$ cat config.mk
export PLATFORM = asap7
export DESIGN_NAME = adc_frame_ctrl
export DESIGN_NICKNAME = d
export VERILOG_FILES = /design/src/rtl/adc_frame_ctrl.sv
export SDC_FILE = /design/constraint.sdc
export NUM_CORES = 1
export LEC_CHECK = 0
export BUFFER_PORTS_ARGS = -buffer_cell BUFx3_ASAP7_75t_R
export CORE_ASPECT_RATIO = 0.7
export CORE_MARGIN = 1
export CORE_UTILIZATION = 55
export CORNER = TC
export CTS_BUF_LIST = BUFx8_ASAP7_75t_R
export DETAILED_ROUTE_END_ITERATION = 6
export HOLD_SLACK_MARGIN = 5.0
export PLACE_DENSITY = 0.8
export SETUP_SLACK_MARGIN = 10.0
export SYNTH_ARGS = -nofsm -noshare
export SYNTH_HDL_FRONTEND = slang
export SYNTH_SLANG_ARGS = --single-unit
$ cat constraint.sdc
# times in ps, capacitances in fF
create_clock -name clk -period 278 [get_ports clk]
set_clock_uncertainty 15 [all_clocks]
set_input_delay 41.7 -clock clk [delete_from_list [all_inputs] [get_ports clk]]
set_output_delay 41.7 -clock clk [all_outputs]
set_load 2 [all_outputs]
$ cat src/rtl/adc_frame_ctrl.sv
`default_nettype none
// ============================================================================
// Module  : adc_frame_ctrl
// Brief   : ADC sample-clock generator and single-frame capture sequencer.
// Revision: 1.0 - initial release
// ============================================================================
module adc_frame_ctrl #(
  parameter int          PHASE_W   = 32,
  parameter int unsigned PHASE_INC = 439804651,
  parameter int          FRAME_LEN = 1024,
  parameter int          ADDR_W    = 10,
  parameter int          SETTLE    = 4
) (
  input  logic              clk,
  input  logic              reset,
  input  logic              start,
  input  logic              frame_ack,
  input  logic [7:0]        AD0,
  output logic              AD0_CLK,
  output logic              wr_en,
  output logic [ADDR_W-1:0] wr_addr,
  output logic [7:0]        wr_data,
  output logic              busy,
  output logic              frame_ready,
  output logic              overrun
);

  localparam logic [PHASE_W-1:0] INC       = PHASE_W'(PHASE_INC);
  localparam int                 CNT_W     = (SETTLE > 0) ? $clog2(SETTLE + 1) : 1;
  localparam logic [CNT_W-1:0]   SETTLE_LAST = CNT_W'(SETTLE - 1);
  localparam logic [ADDR_W-1:0]  ADDR_LAST = ADDR_W'(FRAME_LEN - 1);

  typedef enum logic [1:0] {
    ST_IDLE    = 2'd0,
    ST_SETTLE  = 2'd1,
    ST_CAPTURE = 2'd2,
    ST_DONE    = 2'd3
  } state_t;

  state_t             state;
  state_t             state_nxt;
  logic [PHASE_W-1:0] acc;
  logic [CNT_W-1:0]   settle_cnt;
  logic               strobe;
  logic               last_settle;
  logic               last_addr;

  // Strobe marks the edge on which AD0_CLK falls: the data is mid-eye there.
  assign strobe      = AD0_CLK & ~acc[PHASE_W-1];
  assign last_settle = (settle_cnt == SETTLE_LAST);
  assign last_addr   = (wr_addr == ADDR_LAST);
  assign busy        = (state == ST_SETTLE) || (state == ST_CAPTURE);
  assign frame_ready = (state == ST_DONE);

  always_ff @(posedge clk) begin
    if (reset) begin
      acc     <= '0;
      AD0_CLK <= 1'b0;
    end else begin
      acc     <= acc + INC;
      AD0_CLK <= acc[PHASE_W-1];
    end
  end

  always_ff @(posedge clk) begin
    if (reset) state <= ST_IDLE;
    else       state <= state_nxt;
  end

  always_comb begin
    state_nxt = state;
    case (state)
      ST_IDLE:    if (start) state_nxt = (SETTLE == 0) ? ST_CAPTURE : ST_SETTLE;
      ST_SETTLE:  if (strobe && last_settle) state_nxt = ST_CAPTURE;
      ST_CAPTURE: if (wr_en && last_addr) state_nxt = ST_DONE;
      ST_DONE:    if (frame_ack) state_nxt = ST_IDLE;
      default:    state_nxt = ST_IDLE;
    endcase
  end

  always_ff @(posedge clk) begin
    if (reset) begin
      wr_en      <= 1'b0;
      wr_addr    <= '0;
      wr_data    <= '0;
      settle_cnt <= '0;
      overrun    <= 1'b0;
    end else begin
      wr_en <= 1'b0;
      case (state)
        ST_IDLE: begin
          if (start) begin
            wr_addr    <= '0;
            settle_cnt <= '0;
            overrun    <= 1'b0;
          end
        end
        ST_SETTLE: begin
          if (strobe) settle_cnt <= settle_cnt + CNT_W'(1);
        end
        ST_CAPTURE: begin
          // Address advances the cycle after each write so wr_addr is valid with wr_en.
          if (strobe) begin
            wr_en   <= 1'b1;
            wr_data <= AD0 ^ 8'h80;
          end else if (wr_en && !last_addr) begin
            wr_addr <= wr_addr + ADDR_W'(1);
          end
        end
        default: ;
      endcase
      if (start && (state != ST_IDLE)) overrun <= 1'b1;
    end
  end

endmodule
`default_nettype wire

# Yosys cells after proc, flatten, opt, wreduce, memory -nomap -nowiden
# Index checks and enable logic that the tools add are counted.
# totals
in_bits	12
ff_bits	58
output_inout_bits	23
wordCells	61
# classes
eq_ne	12
bitwise_logic	4
add_sub_neg	3
muxes	16
reduce_logical	18
# op_table
operator	count
$add 32x29->32 const B	1
$mux 10	3
$pmux 10 s2	1
$add 10x1->10 const B	1
$eq 10x10->1 const B	1
$reduce_bool 2->1	5
$mux 2	4
$ne 2x2->1 const B	4
$pmux 2 s4	1
$reduce_and 4->1	2
$mux 3	2
$ne 2x1->1 const B	3
$pmux 3 s2	1
$eq 2x2->1 const B	2
$logic_and 1x1->1	4
$mux 1	4
$reduce_and 2->1	2
$add 3x1->3 const B	1
$eq 3x2->1 const B	1
$not 1->1	3
$reduce_and 3->1	1
$eq 2x1->1 const B	1
$logic_not 2->1	1
$reduce_or 2->1	1
other kinds (3)	3

# Depth between registers and ports, before layout
# Gate-level depths: netlist (run 1).
# depth
word_depth	6
depth_mapped	7
depth_no_buf	6

# Least setup slack after synthesis (run 1)
# Ideal clock, no wire load.
# synth_path
path_kind	reg2reg
startpoint	reg wr_addr[0]
endpoint	reg wr_addr[4]
period_less_slack_ps	307.2
n_path_buf	0
path_slack_ps	-29.2
arrival_ps	270.7
setup_time_ps	21.5
required_ps	241.5
path_stages_with_launch	7
cell_sequence	DFFHQNx1 > OR4x2 > OR5x1 > AO21x1 > AND2x4 > AO21x1 > AOI21x1
# synth_between
elab_chain_len	5
word_cells_on_any_way	9
cone_classes	add/sub (1); eq/ne (2); mux (3); reduce/logical (3)
# synth_rtl
item	line	source
start, declared	21	output logic [ADDR_W-1:0] wr_addr,
start signal, assigned	107	wr_addr <= wr_addr + ADDR_W'(1);
branches (longest 5 deep; another with $add 10x1->10)	-	
# Several ways; the timed one is not identified. The select of a mux whose other input is x is not followed.
# A chain may end at the register's enable or synchronous reset.

# Worst setup path in the final report (run 1)
# layout_path
startpoint	reg wr_addr[2]
endpoint	reg wr_addr[2]
# Same word-level chain as after synthesis.

==> results of run 1 <==
[registers in the layout, indices dropped and copies added (netlist names)]
| register | flops |
|---|---|
| acc | 32 |
| wr_addr | 10 |
| wr_data | 8 |
| settle_cnt | 3 |
| state | 2 |
| AD0_CLK | 1 |
| overrun | 1 |
| wr_en | 1 |
[power groups by stage]
stage,combinational (W),clock (W),sequential [W]
2_1_floorplan,0.000208,0,0.000337
3_3_place_gp,0.000264,0,0.000338
3_5_place_dp,0.000267,0,0.000338
4_1_cts,0.000283,0.000218,0.000330
5_1_grt,0.000309,0.000226,0.000332
6_report,0.000297,0.000217,0.000330
[per-layer routing]
metal / global-route usage / vias to the layer above / routed length (um)
M4: 0.0372 / 32 / 104
M2: 0.228 / 1911 / 362
M6: 0 / 0 / 0
M3: 0.168 / 235 / 406
M1: - / 1442 / -
M5: 0.0218 / 0 / 22
M7: 0 / - / 0
[final timing paths]
check,start,to,slack [ps],cells past startpoint
worst min-delay path,AD0[7],wr_data[7],10,3
worst max-delay path,wr_addr[2],wr_addr[2],-6,6
worst min register to register,wr_addr[9],wr_addr[9],48,1
worst max register to register,wr_addr[2],wr_addr[2],-6,6
[through the flow]
step / setup slack, ps / hold slack, ps / std cells / utilization / setup TNS, ps
after floorplan: -29.0 / 35.9 / 355 / - / -337
after global placement: -6.29 / 46.9 / 478 / 0.675 / -16.1
after detailed placement: -9.36 / 46.3 / 478 / 0.675 / -47.0
after CTS: -3.54 / 5.02 / 513 / 0.726 / -14.2
after global routing: -11.3 / 8.59 / 521 / 0.736 / -107
final: -6.08 / 10.3 / 521 / 0.736 / -40.8
[final cells by class]
type / count / share of cell area
Clock inverter: 7 / 0.00784
Clock buffer: 9 / 0.0273
Multi-Input combinational cell: 237 / 0.439
Inverter: 44 / 0.0334
Timing Repair Buffer: 112 / 0.171
Tap cell: 54 / 0.0273
Sequential cell: 58 / 0.294
[layout by cell type, fill, tap and decap left out, drive strengths merged]
cell type  count
AND2          26
BUF          121
AOI211         6
OR4           10
DFFHQN        58
AOI21         13
NAND3          1
OR3           18
AO32           2
OAI21         10
NOR2          12
XOR2           4
OA211         12
OR5            4
AOI221         2
OAI22          1
AO21          30
INV           51
OR2            6
AND4          10
NOR3           1
OA21          18
XNOR2          9
NAND2         21
AND3          17
AO221          2
AO211          2
[tightest hold or removal path: stages]
cell and delay [ps]:
BUFx3_ASAP7_75t_R 12, INVx1_ASAP7_75t_R 6, OA211x2_ASAP7_75t_R 30
[logic make-up (layout without fill, tap and decap cells)]
group                     after synthesis  count (layout)
AOI/OAI and AO/OA                      98              98
DFF                                    58              58
xor gates and xnor gates               13              13
and+or+nand+nor                       126             126
buffers and inverters                  60             172
[repair_timing]
action | in CTS | in global routing
hold buffers | 6 | 3
hold endpoints to repair | 6 | 3
resized for setup | 7 | 3
setup buffers | 14 | 5
pin swaps | 27 | 24
endpoints found under the setup margin | 28 | 27
==> metrics.txt, run 1 <==
# TYPE chip_impl_metric gauge
chip_impl_metric{name="path_buf_inv",unit=""} 0
chip_impl_metric{name="clockPowerShare",unit=""} 0.257
chip_impl_metric{name="final_hold_viol_count",unit=""} 0
chip_impl_metric{name="synthDominantCellAreaShare",unit=""} 0.377
chip_impl_metric{name="timing.final.crit_share",unit=""} 1.02
chip_impl_metric{name="ys_ff_latch",unit=""} 58
chip_impl_info{name="cts_root_buf",value="BUFx8_ASAP7_75t_R"} 1
chip_impl_metric{name="htree_levels",unit=""} 3
chip_impl_info{name="ys.flop_type",value="DFFHQNx1_ASAP7_75t_R"} 1
chip_impl_metric{name="dp.final_hpwl",unit="um"} 653
chip_impl_info{name="failed_checks",value="setup timing"} 1
chip_impl_metric{name="setup_viol",unit=""} 9
chip_impl_metric{name="design_power_total",unit="W"} 0.000844
chip_impl_info{name="setup_repair_after_global_routing_missed_its_margin",value="yes"} 1
chip_impl_metric{name="core.rowCount",unit=""} 27
chip_impl_metric{name="area_growth_syn_to_layout",unit="%"} 28.4
chip_impl_metric{name="routed-via-count",unit=""} 3620
chip_impl_metric{name="period_needed",unit="ps"} 284
chip_impl_metric{name="wire_length_of_the_first_global_routing_pass",unit="mm"} 1.48
chip_impl_metric{name="yosysSeqAreaShare",unit=""} 0.377
chip_impl_metric{name="syn_inst",unit=""} 355
chip_impl_metric{name="p_sw",unit="W"} 0.000258
chip_impl_metric{name="synth-xor-area-share",unit=""} 0.0464
chip_impl_metric{name="post_synth_num_cell_types",unit=""} 30
chip_impl_metric{name="initial_utilization",unit=""} 0.573
chip_impl_info{name="critical_path.cell_chain",value="OR4x2 > OR5x1 > AO21x1 > AND2x4 > AO21x1 > AO32x1"} 1
chip_impl_info{name="start_kind",value="flop"} 1
chip_impl_metric{name="die_width",unit="um"} 12.8
chip_impl_metric{name="worstMarginPinSlew",unit="ps"} 104
chip_impl_metric{name="cp_slowest_stage_delay",unit="ps"} 56
chip_impl_metric{name="antennaDiodeCount",unit=""} 0
chip_impl_metric{name="antenna_violating_nets_post_route",unit=""} 0
chip_impl_metric{name="layout.area.seq",unit="um2"} 16.9
chip_impl_info{name="post_synth_most_frequent_cells",value="58 x DFFHQNx1_ASAP7_75t_R, 44 x INVx1_ASAP7_75t_R, 30 x AO21x1_ASAP7_75t_R, 25 x AND2x2_ASAP7_75t_R, 21 x NAND2x1_ASAP7_75t_R"} 1
chip_impl_metric{name="share_seq_of_total_power",unit=""} 0.391
chip_impl_metric{name="fillerInstances",unit=""} 378
chip_impl_metric{name="cellLeakagePower",unit="nW"} 56.9
chip_impl_metric{name="viasPerCell",unit=""} 6.95
chip_impl_metric{name="cts_num_sinks",unit=""} 58
chip_impl_metric{name="syn_area",unit="um2"} 44.9
chip_impl_info{name="cts_tree",value="done"} 1
chip_impl_metric{name="synth_compound_gate_area_share",unit=""} 0.248
chip_impl_metric{name="grt_pass1_vias",unit=""} 3265
chip_impl_info{name="synth_comb_area_leader",value="simple AND/OR/NAND/NOR gates"} 1
chip_impl_metric{name="ys_async_sr_fraction",unit=""} 0
chip_impl_info{name="crit_path_end_kind",value="flop"} 1
chip_impl_metric{name="drt_iter0_markers",unit=""} 69
chip_impl_metric{name="avgSynthCellArea",unit="um2"} 0.126
chip_impl_info{name="holdCritPathClass",value="in2reg"} 1
chip_impl_metric{name="io_buffers",unit=""} 34
chip_impl_metric{name="max-vdd-ir-drop",unit="mV"} 9.19
chip_impl_metric{name="clk-insertion-delay-late",unit="ps"} 53
chip_impl_info{name="outcome",value="finished, violations left"} 1
chip_impl_info{name="cp_top_family",value="simple AND/OR/NAND/NOR gates"} 1
chip_impl_metric{name="synth.net_count",unit=""} 367
chip_impl_metric{name="timing.critical_path.fanout_max",unit=""} 8
chip_impl_metric{name="core_area",unit="um2"} 78.3
chip_impl_metric{name="detail_route.wl_per_cell",unit="um"} 1.72
chip_impl_metric{name="design_area",unit="um2"} 57.6
chip_impl_metric{name="clk_transition_reported_paths",unit="ps"} 16
chip_impl_info{name="critical_path_class",value="reg2reg"} 1
chip_impl_metric{name="dpl_cell_area",unit="um2"} 52.9
chip_impl_metric{name="globalplace.congestion",unit=""} 0.570
chip_impl_metric{name="drc_errors",unit=""} 0
chip_impl_metric{name="floorplan.io_pins",unit=""} 35
chip_impl_metric{name="post_route_worst_setup_slack",unit="ps"} -6.08
chip_impl_metric{name="maximum_number_of_pins_on_one_net_before_global_route_repair",unit=""} 26
chip_impl_metric{name="routed_wirelength",unit="um"} 895
chip_impl_metric{name="internal_power",unit="W"} 0.000586
chip_impl_metric{name="synth_simple_gate_area_share",unit=""} 0.260
chip_impl_metric{name="layout.nets",unit=""} 474
chip_impl_metric{name="maxClockFrequency",unit="GHz"} 3.52
chip_impl_metric{name="swShare",unit=""} 0.306
chip_impl_metric{name="clockBufferDepth",unit=""} 2
chip_impl_metric{name="ys.warnings.count",unit=""} 1
chip_impl_metric{name="max-slew-margin-rel",unit=""} 0.676
chip_impl_metric{name="drt_pass1_iterations",unit=""} 4
chip_impl_info{name="synth.largest_area_cell",value="DFFHQNx1_ASAP7_75t_R"} 1
chip_impl_info{name="synth_area_leaders",value="DFFHQNx1_ASAP7_75t_R 38%, AO21x1_ASAP7_75t_R 5.8%, AND2x2_ASAP7_75t_R 4.9%"} 1
chip_impl_metric{name="drive_above_1_share",unit=""} 0.452
chip_impl_metric{name="die_h",unit="um"} 9.56
chip_impl_info{name="cpMaxStageDelayCell",value="DFFHQNx1_ASAP7_75t_R"} 1
chip_impl_metric{name="multiInputGateArea",unit="um2"} 25.3
chip_impl_metric{name="max_cap_violations",unit=""} 0
chip_impl_metric{name="power_density",unit="mW/mm2"} 14600
chip_impl_metric{name="die_area",unit="um2"} 122
chip_impl_metric{name="final-max-slew-violation-count",unit=""} 0
chip_impl_info{name="cp_common_cell",value="AO21x1_ASAP7_75t_R"} 1
chip_impl_metric{name="worst-endpoint-required",unit="ps"} 313
chip_impl_metric{name="grt-ovfl-total",unit=""} 0
chip_impl_metric{name="cts-buffers-inserted",unit=""} 9
chip_impl_metric{name="global_route.usage.total",unit=""} 0.0932
chip_impl_metric{name="share_comb_of_total_power",unit=""} 0.352
chip_impl_metric{name="synthAdderAreaFrac",unit=""} 0
chip_impl_metric{name="worst_path_arrival_time",unit="ps"} 319
chip_impl_info{name="synth.most_common_cell",value="DFFHQNx1_ASAP7_75t_R"} 1
(Power assumes the default switching activity.)
==> inputs of run 2 (changes only) <==
--- a/config.mk
+++ b/config.mk
@@ -6,14 +6,16 @@
 export NUM_CORES = 1
 export LEC_CHECK = 0
 export BUFFER_PORTS_ARGS = -buffer_cell BUFx3_ASAP7_75t_R
+export CELL_PAD_IN_SITES_DETAIL_PLACEMENT = 1
+export CELL_PAD_IN_SITES_GLOBAL_PLACEMENT = 1
 export CORE_ASPECT_RATIO = 0.7
 export CORE_MARGIN = 1
-export CORE_UTILIZATION = 55
+export CORE_UTILIZATION = 43
 export CORNER = TC
 export CTS_BUF_LIST = BUFx8_ASAP7_75t_R
 export DETAILED_ROUTE_END_ITERATION = 6
 export HOLD_SLACK_MARGIN = 5.0
-export PLACE_DENSITY = 0.8
+export PLACE_DENSITY_LB_ADDON = 0.1
 export SETUP_SLACK_MARGIN = 10.0
 export SYNTH_ARGS = -nofsm -noshare
 export SYNTH_HDL_FRONTEND = slang
==> constraint.sdc (replaced) <==
# times in ps, capacitances in fF
create_clock -name clk -period 278 [get_ports clk]
set_clock_uncertainty 15 [all_clocks]
set_input_delay 41.7 -clock clk [delete_from_list [all_inputs] [get_ports clk]]
set_output_delay 41.7 -clock clk [all_outputs]
set_load 0.5 [all_outputs]
==> run 2 against run 1 <==
The flow still finishes with violations (setup timing). Highest routed layer unchanged. Power increased by 1.0%. Setup slack improved by 0.37 ps. Combinational power decreased by 1%. Via count decreased by 1.6%. Fmax increased by 0.13%. Clock-buffer cell count increased by 1.
==> metrics.txt, run 2 (synthesized netlist as in run 1, its figures left out) <==
# TYPE chip_impl_metric gauge
chip_impl_info{name="outcome",value="finished, violations left"} 1
chip_impl_info{name="failed_checks",value="setup timing"} 1
chip_impl_metric{name="wire_length_of_the_first_global_routing_pass",unit="mm"} 1.64
chip_impl_info{name="crit_path_end_kind",value="flop"} 1
chip_impl_metric{name="clk-insertion-delay-late",unit="ps"} 53
chip_impl_metric{name="floorplan.io_pins",unit=""} 35
chip_impl_metric{name="timing.critical_path.fanout_max",unit=""} 8
chip_impl_metric{name="initial_utilization",unit=""} 0.442
chip_impl_metric{name="setup_viol",unit=""} 8
chip_impl_metric{name="worst-endpoint-required",unit="ps"} 299
chip_impl_metric{name="io_buffers",unit=""} 34
chip_impl_info{name="commonest_cells_after_routing_fill_and_taps_aside",value="93 x BUFx3_ASAP7_75t_R, 57 x DFFHQNx1_ASAP7_75t_R, 45 x INVx1_ASAP7_75t_R"} 1
chip_impl_metric{name="final-max-slew-violation-count",unit=""} 0
chip_impl_metric{name="cellLeakagePower",unit="nW"} 56.8
chip_impl_metric{name="routed_wirelength",unit="mm"} 1.00
chip_impl_metric{name="die_h",unit="um"} 10.6
chip_impl_metric{name="cts_num_sinks",unit=""} 58
chip_impl_metric{name="cts-buffers-inserted",unit=""} 9
chip_impl_metric{name="worst-r2r-setup-slack",unit="ps"} -6
chip_impl_metric{name="core_area",unit="um2"} 102
chip_impl_metric{name="globalplace.congestion",unit=""} 0.545
chip_impl_metric{name="viasPerCell",unit=""} 6.77
chip_impl_metric{name="max-slew-margin-rel",unit=""} 0.697
chip_impl_info{name="largest-register",value="acc"} 1
chip_impl_info{name="largestRegisters",value="acc x32, wr_addr x10, wr_data x8"} 1
chip_impl_metric{name="power_density",unit="mW/mm2"} 14800
chip_impl_metric{name="area_growth_syn_to_layout",unit="%"} 28.8
chip_impl_info{name="cts_tree",value="done"} 1
chip_impl_metric{name="instances_no_fill",unit=""} 526
chip_impl_metric{name="timing.final.crit_share",unit=""} 1.02
chip_impl_metric{name="drc_errors",unit=""} 0
chip_impl_metric{name="drt_iter0_markers",unit=""} 81
chip_impl_info{name="critical_path_class",value="reg2reg"} 1
chip_impl_metric{name="layout.nets",unit=""} 471
chip_impl_info{name="layout_commonest_cell",value="BUFx3_ASAP7_75t_R"} 1
chip_impl_metric{name="worst_path_arrival_time",unit="ps"} 305
chip_impl_metric{name="clockBufferDepth",unit=""} 2
chip_impl_info{name="cts_root_buf",value="BUFx8_ASAP7_75t_R"} 1
chip_impl_metric{name="finalSetupTns",unit="ps"} -28.8
chip_impl_metric{name="post_route_worst_setup_slack",unit="ps"} -5.71
chip_impl_metric{name="fillerInstances",unit=""} 754
chip_impl_metric{name="maxClockFrequency",unit="GHz"} 3.52
chip_impl_metric{name="htree_levels",unit=""} 3
chip_impl_metric{name="design_power_total",unit="W"} 0.000853
chip_impl_info{name="holdCritPathClass",value="in2reg"} 1
chip_impl_metric{name="grt-ovfl-total",unit=""} 0
chip_impl_metric{name="routed-via-count",unit=""} 3562
chip_impl_metric{name="cell_count_after_placement",unit=""} 487
chip_impl_metric{name="final_hold_viol_count",unit=""} 0
chip_impl_metric{name="die_area",unit="um2"} 150
chip_impl_metric{name="antenna_violating_nets_post_route",unit=""} 0
chip_impl_metric{name="period_needed",unit="ps"} 284
chip_impl_metric{name="drt_pass1_iterations",unit=""} 3
chip_impl_metric{name="die_width",unit="um"} 14.2
chip_impl_metric{name="multiInputGateArea",unit="um2"} 25.2
chip_impl_metric{name="antennaDiodeCount",unit=""} 0
chip_impl_metric{name="maximum_number_of_pins_on_one_net_before_global_route_repair",unit=""} 22
chip_impl_metric{name="core.rowCount",unit=""} 31
chip_impl_metric{name="clk_transition_reported_paths",unit="ps"} 15
chip_impl_info{name="start_kind",value="flop"} 1
chip_impl_metric{name="worstMarginPinSlew",unit="ps"} 97.1
chip_impl_metric{name="drive_above_1_share",unit=""} 0.448
chip_impl_metric{name="grt_pass1_vias",unit=""} 3398
chip_impl_info{name="setup_repair_after_global_routing_missed_its_margin",value="yes"} 1
chip_impl_metric{name="layout.area.seq",unit="um2"} 16.9
chip_impl_metric{name="global_route.usage.total",unit=""} 0.0871
chip_impl_metric{name="largest_register_ffs",unit=""} 32
chip_impl_metric{name="max_cap_violations",unit=""} 0
chip_impl_metric{name="detail_route.wl_per_cell",unit="um"} 1.90
chip_impl_metric{name="dp.final_hpwl",unit="um"} 719
chip_impl_metric{name="max-vdd-ir-drop",unit="mV"} 3.18
[run 2: cell types whose count changed in the layout (fill, tap and decap cells not counted), sizes merged]
cell	before	now
BUF	121	119
INV	51	50
[run 2: stage by stage]
step	hold slack, ps	worst slack, ps	area, um2	util
6_report	9.00	-5.71	57.8	0.569
5_1_grt	7.13	-12.0	57.8	0.569
4_1_cts	7.43	-4.25	57.6	0.567
3_5_place_dp	47.3	-18.8	53.3	0.524
3_3_place_gp	47.1	-13.4	53.3	0.524
2_1_floorplan	35.9	-29.0	45.0	-
[run 2: timing repair]
| action | 4_1_cts | 5_1_grt |
|---|---|---|
| pin swaps | 31 | 21 |
| setup buffers | 13 | 1 |
| hold endpoints to repair | 9 | 0 |
| endpoints found under the setup margin | 29 | 30 |
| hold buffers | 9 | 0 |
| resized for setup | 6 | 2 |
[run 2: report_power, final]
part           switching [W]  leakage (nW)  internal [W]
sequential         0.0000299          13.0      0.000301
clock               0.000101          2.77      0.000128
combinational       0.000127          41.0      0.000166
[run 2: critical path, stage by stage (launching register included)]
cell	delay [ps]
DFFHQNx1_ASAP7_75t_R	55
OR4x2_ASAP7_75t_R	50
OR5x1_ASAP7_75t_R	52
AO21x1_ASAP7_75t_R	30
AND2x4_ASAP7_75t_R	26
AO21x1_ASAP7_75t_R	25
AOI21x1_ASAP7_75t_R	12
[run 2: routing by layer]
| layer | wire (um) | GRT usage |
|---|---|---|
| M6 | 0 | 0 |
| M5 | 21 | 0.0215 |
| M3 | 431 | 0.149 |
| M7 | 0 | 0 |
| M2 | 486 | 0.223 |
| M4 | 62 | 0.0345 |
[run 2: area by class of cell]
class | count | share of cell area
Inverter | 44 | 0.0333
Tap cell | 62 | 0.0313
Timing Repair Buffer | 109 | 0.170
Multi-Input combinational cell | 237 | 0.436
Sequential cell | 58 | 0.293
Clock inverter | 6 | 0.00681
Clock buffer | 10 | 0.0303
[run 2: final timing paths]
kind                    from         end  cells past startpoint
setup / recovery  wr_addr[2]  wr_addr[8]                      6
setup reg to reg  wr_addr[2]  wr_addr[8]                      6
hold reg to reg   wr_addr[9]  wr_addr[9]                      1
hold / removal        AD0[7]  wr_data[7]                      3
==> inputs of run 3 (changes only) <==
--- a/config.mk
+++ b/config.mk
@@ -7,10 +7,10 @@
 export LEC_CHECK = 0
 export BUFFER_PORTS_ARGS = -buffer_cell BUFx3_ASAP7_75t_R
 export CELL_PAD_IN_SITES_DETAIL_PLACEMENT = 1
-export CELL_PAD_IN_SITES_GLOBAL_PLACEMENT = 1
-export CORE_ASPECT_RATIO = 0.7
+export CELL_PAD_IN_SITES_GLOBAL_PLACEMENT = 2
+export CORE_ASPECT_RATIO = 1.25
 export CORE_MARGIN = 1
-export CORE_UTILIZATION = 43
+export CORE_UTILIZATION = 36
 export CORNER = TC
 export CTS_BUF_LIST = BUFx8_ASAP7_75t_R
 export DETAILED_ROUTE_END_ITERATION = 6
==> run 3 against run 2 <==
The flow still finishes with violations (setup timing). Largest cell class unchanged. Critical path type unchanged. Sequential cell count unchanged. Combinational power increased by 4%. Power is 3.7% higher. Sequential share of layout area is 0.87 points lower. Global-route usage down 1.6 points. Largest power group unchanged. Via count down 3.4%.
==> metrics.txt, run 3 (synthesized netlist as in run 1, its figures left out) <==
# TYPE chip_impl_metric gauge
chip_impl_info{name="outcome",value="finished, violations left"} 1
chip_impl_info{name="failed_checks",value="setup timing"} 1
chip_impl_metric{name="detailedPlace.worstSlack",unit="ps"} -12.0
chip_impl_metric{name="instances_no_fill",unit=""} 562
chip_impl_metric{name="die_area",unit="um2"} 174
chip_impl_metric{name="r2r.worst_path.cells",unit=""} 6
chip_impl_metric{name="cts-buffers-inserted",unit=""} 9
chip_impl_metric{name="core_area",unit="um2"} 121
chip_impl_metric{name="floorplan.io_pins",unit=""} 35
chip_impl_metric{name="setup_viol",unit=""} 8
chip_impl_metric{name="worstMarginPinSlew",unit="ps"} 104
chip_impl_info{name="crit_path_end_kind",value="flop"} 1
chip_impl_metric{name="worst_path_arrival_time",unit="ps"} 319
chip_impl_metric{name="max-vdd-ir-drop",unit="mV"} 3.23
chip_impl_metric{name="cts_num_sinks",unit=""} 58
chip_impl_metric{name="clockBufferDepth",unit=""} 2
chip_impl_info{name="commonest_cells_after_routing_fill_and_taps_aside",value="100 x BUFx3_ASAP7_75t_R, 57 x DFFHQNx1_ASAP7_75t_R, 44 x INVx1_ASAP7_75t_R"} 1
chip_impl_metric{name="layout.nets",unit=""} 479
chip_impl_metric{name="drc_errors",unit=""} 0
chip_impl_metric{name="global_route.usage.total",unit=""} 0.0711
chip_impl_metric{name="cellLeakagePower",unit="nW"} 58.8
chip_impl_metric{name="viasPerCell",unit=""} 6.12
chip_impl_info{name="critical_path_class",value="reg2reg"} 1
chip_impl_info{name="rr_endpoint",value="wr_addr[2]"} 1
chip_impl_metric{name="routed-via-count",unit=""} 3442
chip_impl_metric{name="drive_above_1_share",unit=""} 0.458
chip_impl_metric{name="hold_depth",unit=""} 3
chip_impl_info{name="largest-register",value="acc"} 1
chip_impl_metric{name="power_density",unit="mW/mm2"} 14800
chip_impl_metric{name="routed_wirelength",unit="um"} 974
chip_impl_metric{name="globalplace.congestion",unit=""} 0.513
chip_impl_metric{name="timing.critical_path.fanout_max",unit=""} 8
chip_impl_metric{name="final-max-slew-violation-count",unit=""} 0
chip_impl_info{name="cts_root_buf",value="BUFx8_ASAP7_75t_R"} 1
chip_impl_metric{name="initial_utilization",unit=""} 0.372
chip_impl_metric{name="grt-ovfl-total",unit=""} 0
chip_impl_metric{name="antennaDiodeCount",unit=""} 0
chip_impl_metric{name="design_area",unit="um2"} 59.6
chip_impl_info{name="start_kind",value="flop"} 1
chip_impl_metric{name="die_h",unit="um"} 14.5
chip_impl_metric{name="detail_route.wl_per_cell",unit="um"} 1.73
chip_impl_metric{name="cell_count_after_placement",unit=""} 517
chip_impl_metric{name="grt_pass1_vias",unit=""} 3421
chip_impl_metric{name="worst-endpoint-required",unit="ps"} 312
chip_impl_metric{name="dp.final_hpwl",unit="um"} 733
chip_impl_metric{name="period_needed",unit="ps"} 284
chip_impl_metric{name="timing.final.crit_share",unit=""} 1.02
chip_impl_metric{name="largest_register_ffs",unit=""} 32
chip_impl_info{name="hold_end",value="wr_data[7]"} 1
chip_impl_metric{name="maxClockFrequency",unit="GHz"} 3.52
chip_impl_metric{name="io_buffers",unit=""} 34
chip_impl_info{name="cts_tree",value="done"} 1
chip_impl_metric{name="clk_transition_reported_paths",unit="ps"} 15
chip_impl_info{name="layout_commonest_cell",value="BUFx3_ASAP7_75t_R"} 1
chip_impl_info{name="holdCritPathClass",value="in2reg"} 1
chip_impl_metric{name="max_cap_violations",unit=""} 0
chip_impl_metric{name="drt_iter0_markers",unit=""} 53
chip_impl_metric{name="antenna_violating_nets_post_route",unit=""} 0
chip_impl_metric{name="final_hold_viol_count",unit=""} 0
chip_impl_metric{name="clk-insertion-delay-late",unit="ps"} 53
chip_impl_metric{name="drt_pass1_iterations",unit=""} 3
chip_impl_metric{name="htree_levels",unit=""} 3
chip_impl_info{name="largestRegisters",value="acc x32, wr_addr x10, wr_data x8"} 1
chip_impl_metric{name="max-slew-margin-rel",unit=""} 0.676
chip_impl_info{name="min-delay-start",value="AD0[7]"} 1
chip_impl_metric{name="core.rowCount",unit=""} 45
chip_impl_metric{name="maximum_number_of_pins_on_one_net_before_global_route_repair",unit=""} 22
chip_impl_info{name="crit-reg2reg-launch",value="wr_addr[3]"} 1
chip_impl_metric{name="wire_length_of_the_first_global_routing_pass",unit="mm"} 1.59
chip_impl_metric{name="die_width",unit="um"} 12.0
chip_impl_metric{name="worst-r2r-setup-slack",unit="ps"} -6
chip_impl_metric{name="dpl_cell_area",unit="um2"} 54.3
chip_impl_metric{name="post_route_worst_setup_slack",unit="ps"} -6.14
chip_impl_metric{name="area_growth_syn_to_layout",unit="%"} 32.7
chip_impl_info{name="setup_repair_after_global_routing_missed_its_margin",value="yes"} 1
==> run 3: changes by cell type in the layout (fill, tap and decap cells not counted), sizes merged <==
cell  delta
BUF     +10
INV      -2
==> run 3: metrics by stage <==
stage / hold slack [ps] / setup TNS (ps) / util / total power, W
2_1_floorplan: 35.9 / -337 / - / 0.000544
3_3_place_gp: 47.6 / -68.5 / 0.450 / 0.000607
3_5_place_dp: 48.0 / -120 / 0.450 / 0.000609
4_1_cts: 7.92 / -81.7 / 0.489 / 0.000887
5_1_grt: 5.74 / -111 / 0.494 / 0.000913
6_report: 9.28 / -29.8 / 0.494 / 0.000884
==> run 3: worst max-delay path, stage by stage (launching register included) <==
cell                  delay, ps
DFFHQNx1_ASAP7_75t_R         53
OR4x2_ASAP7_75t_R            49
OR5x1_ASAP7_75t_R            55
AO21x1_ASAP7_75t_R           31
AND2x4_ASAP7_75t_R           26
AO21x1_ASAP7_75t_R           22
AO32x1_ASAP7_75t_R           29
==> run 3: repair_timing <==
| item | 4_1_cts | 5_1_grt |
|---|---|---|
| setup buffers | 14 | 6 |
| hold buffers | 9 | 0 |
| gates cloned | 0 | 0 |
| endpoints found under the hold margin | 9 | 0 |
| gates resized for setup | 8 | 0 |
| pin swaps | 25 | 25 |
| endpoints found under the setup margin | 26 | 26 |
==> run 3: worst max-delay path by stage <==
stage | to | cells past startpoint | slack, ps | start
finish | wr_addr[2] | 6 | -6 | wr_addr[3]
global placement | wr_addr[2] | 6 | -8 | wr_addr[3]
CTS | wr_addr[2] | 6 | -13 | wr_addr[1]
global route | wr_addr[2] | 6 | -14 | wr_addr[0]
detailed placement | wr_addr[2] | 6 | -12 | wr_addr[3]
floorplan | wr_addr[4] | 6 | -29 | wr_addr[0]
==> run 3: final cells by class <==
class / instances / area (um2)
fillers: 838 / 61.1
clock buffers: 12 / 2.10
repair buffers: 117 / 10.6
clock inverters: 4 / 0.292
well taps: 90 / 2.62
flip-flops and latches: 58 / 16.9
multi-input cells: 237 / 25.2
inverters: 44 / 1.92
==> run 3: power breakdown <==
| group | leakage (nW) | switching (W) | internal (W) |
|---|---|---|---|
| combinational | 42.6 | 0.000128 | 0.000176 |
| clock | 3.17 | 0.000100 | 0.000151 |
| sequential | 13.0 | 0.0000288 | 0.000301 |
| total | 58.8 | 0.000257 | 0.000627 |
==> run 3: metal layers <==
| metal | GRT usage | vias to the layer above | routed length (um) |
|---|---|---|---|
| M7 | 0 | - | 0 |
| M6 | 0 | 0 | 0 |
| M5 | 0.0244 | 0 | 30 |
| M4 | 0.0187 | 30 | 31 |
| M3 | 0.161 | 80 | 535 |
| M2 | 0.138 | 1880 | 377 |
| M1 | - | 1452 | - |
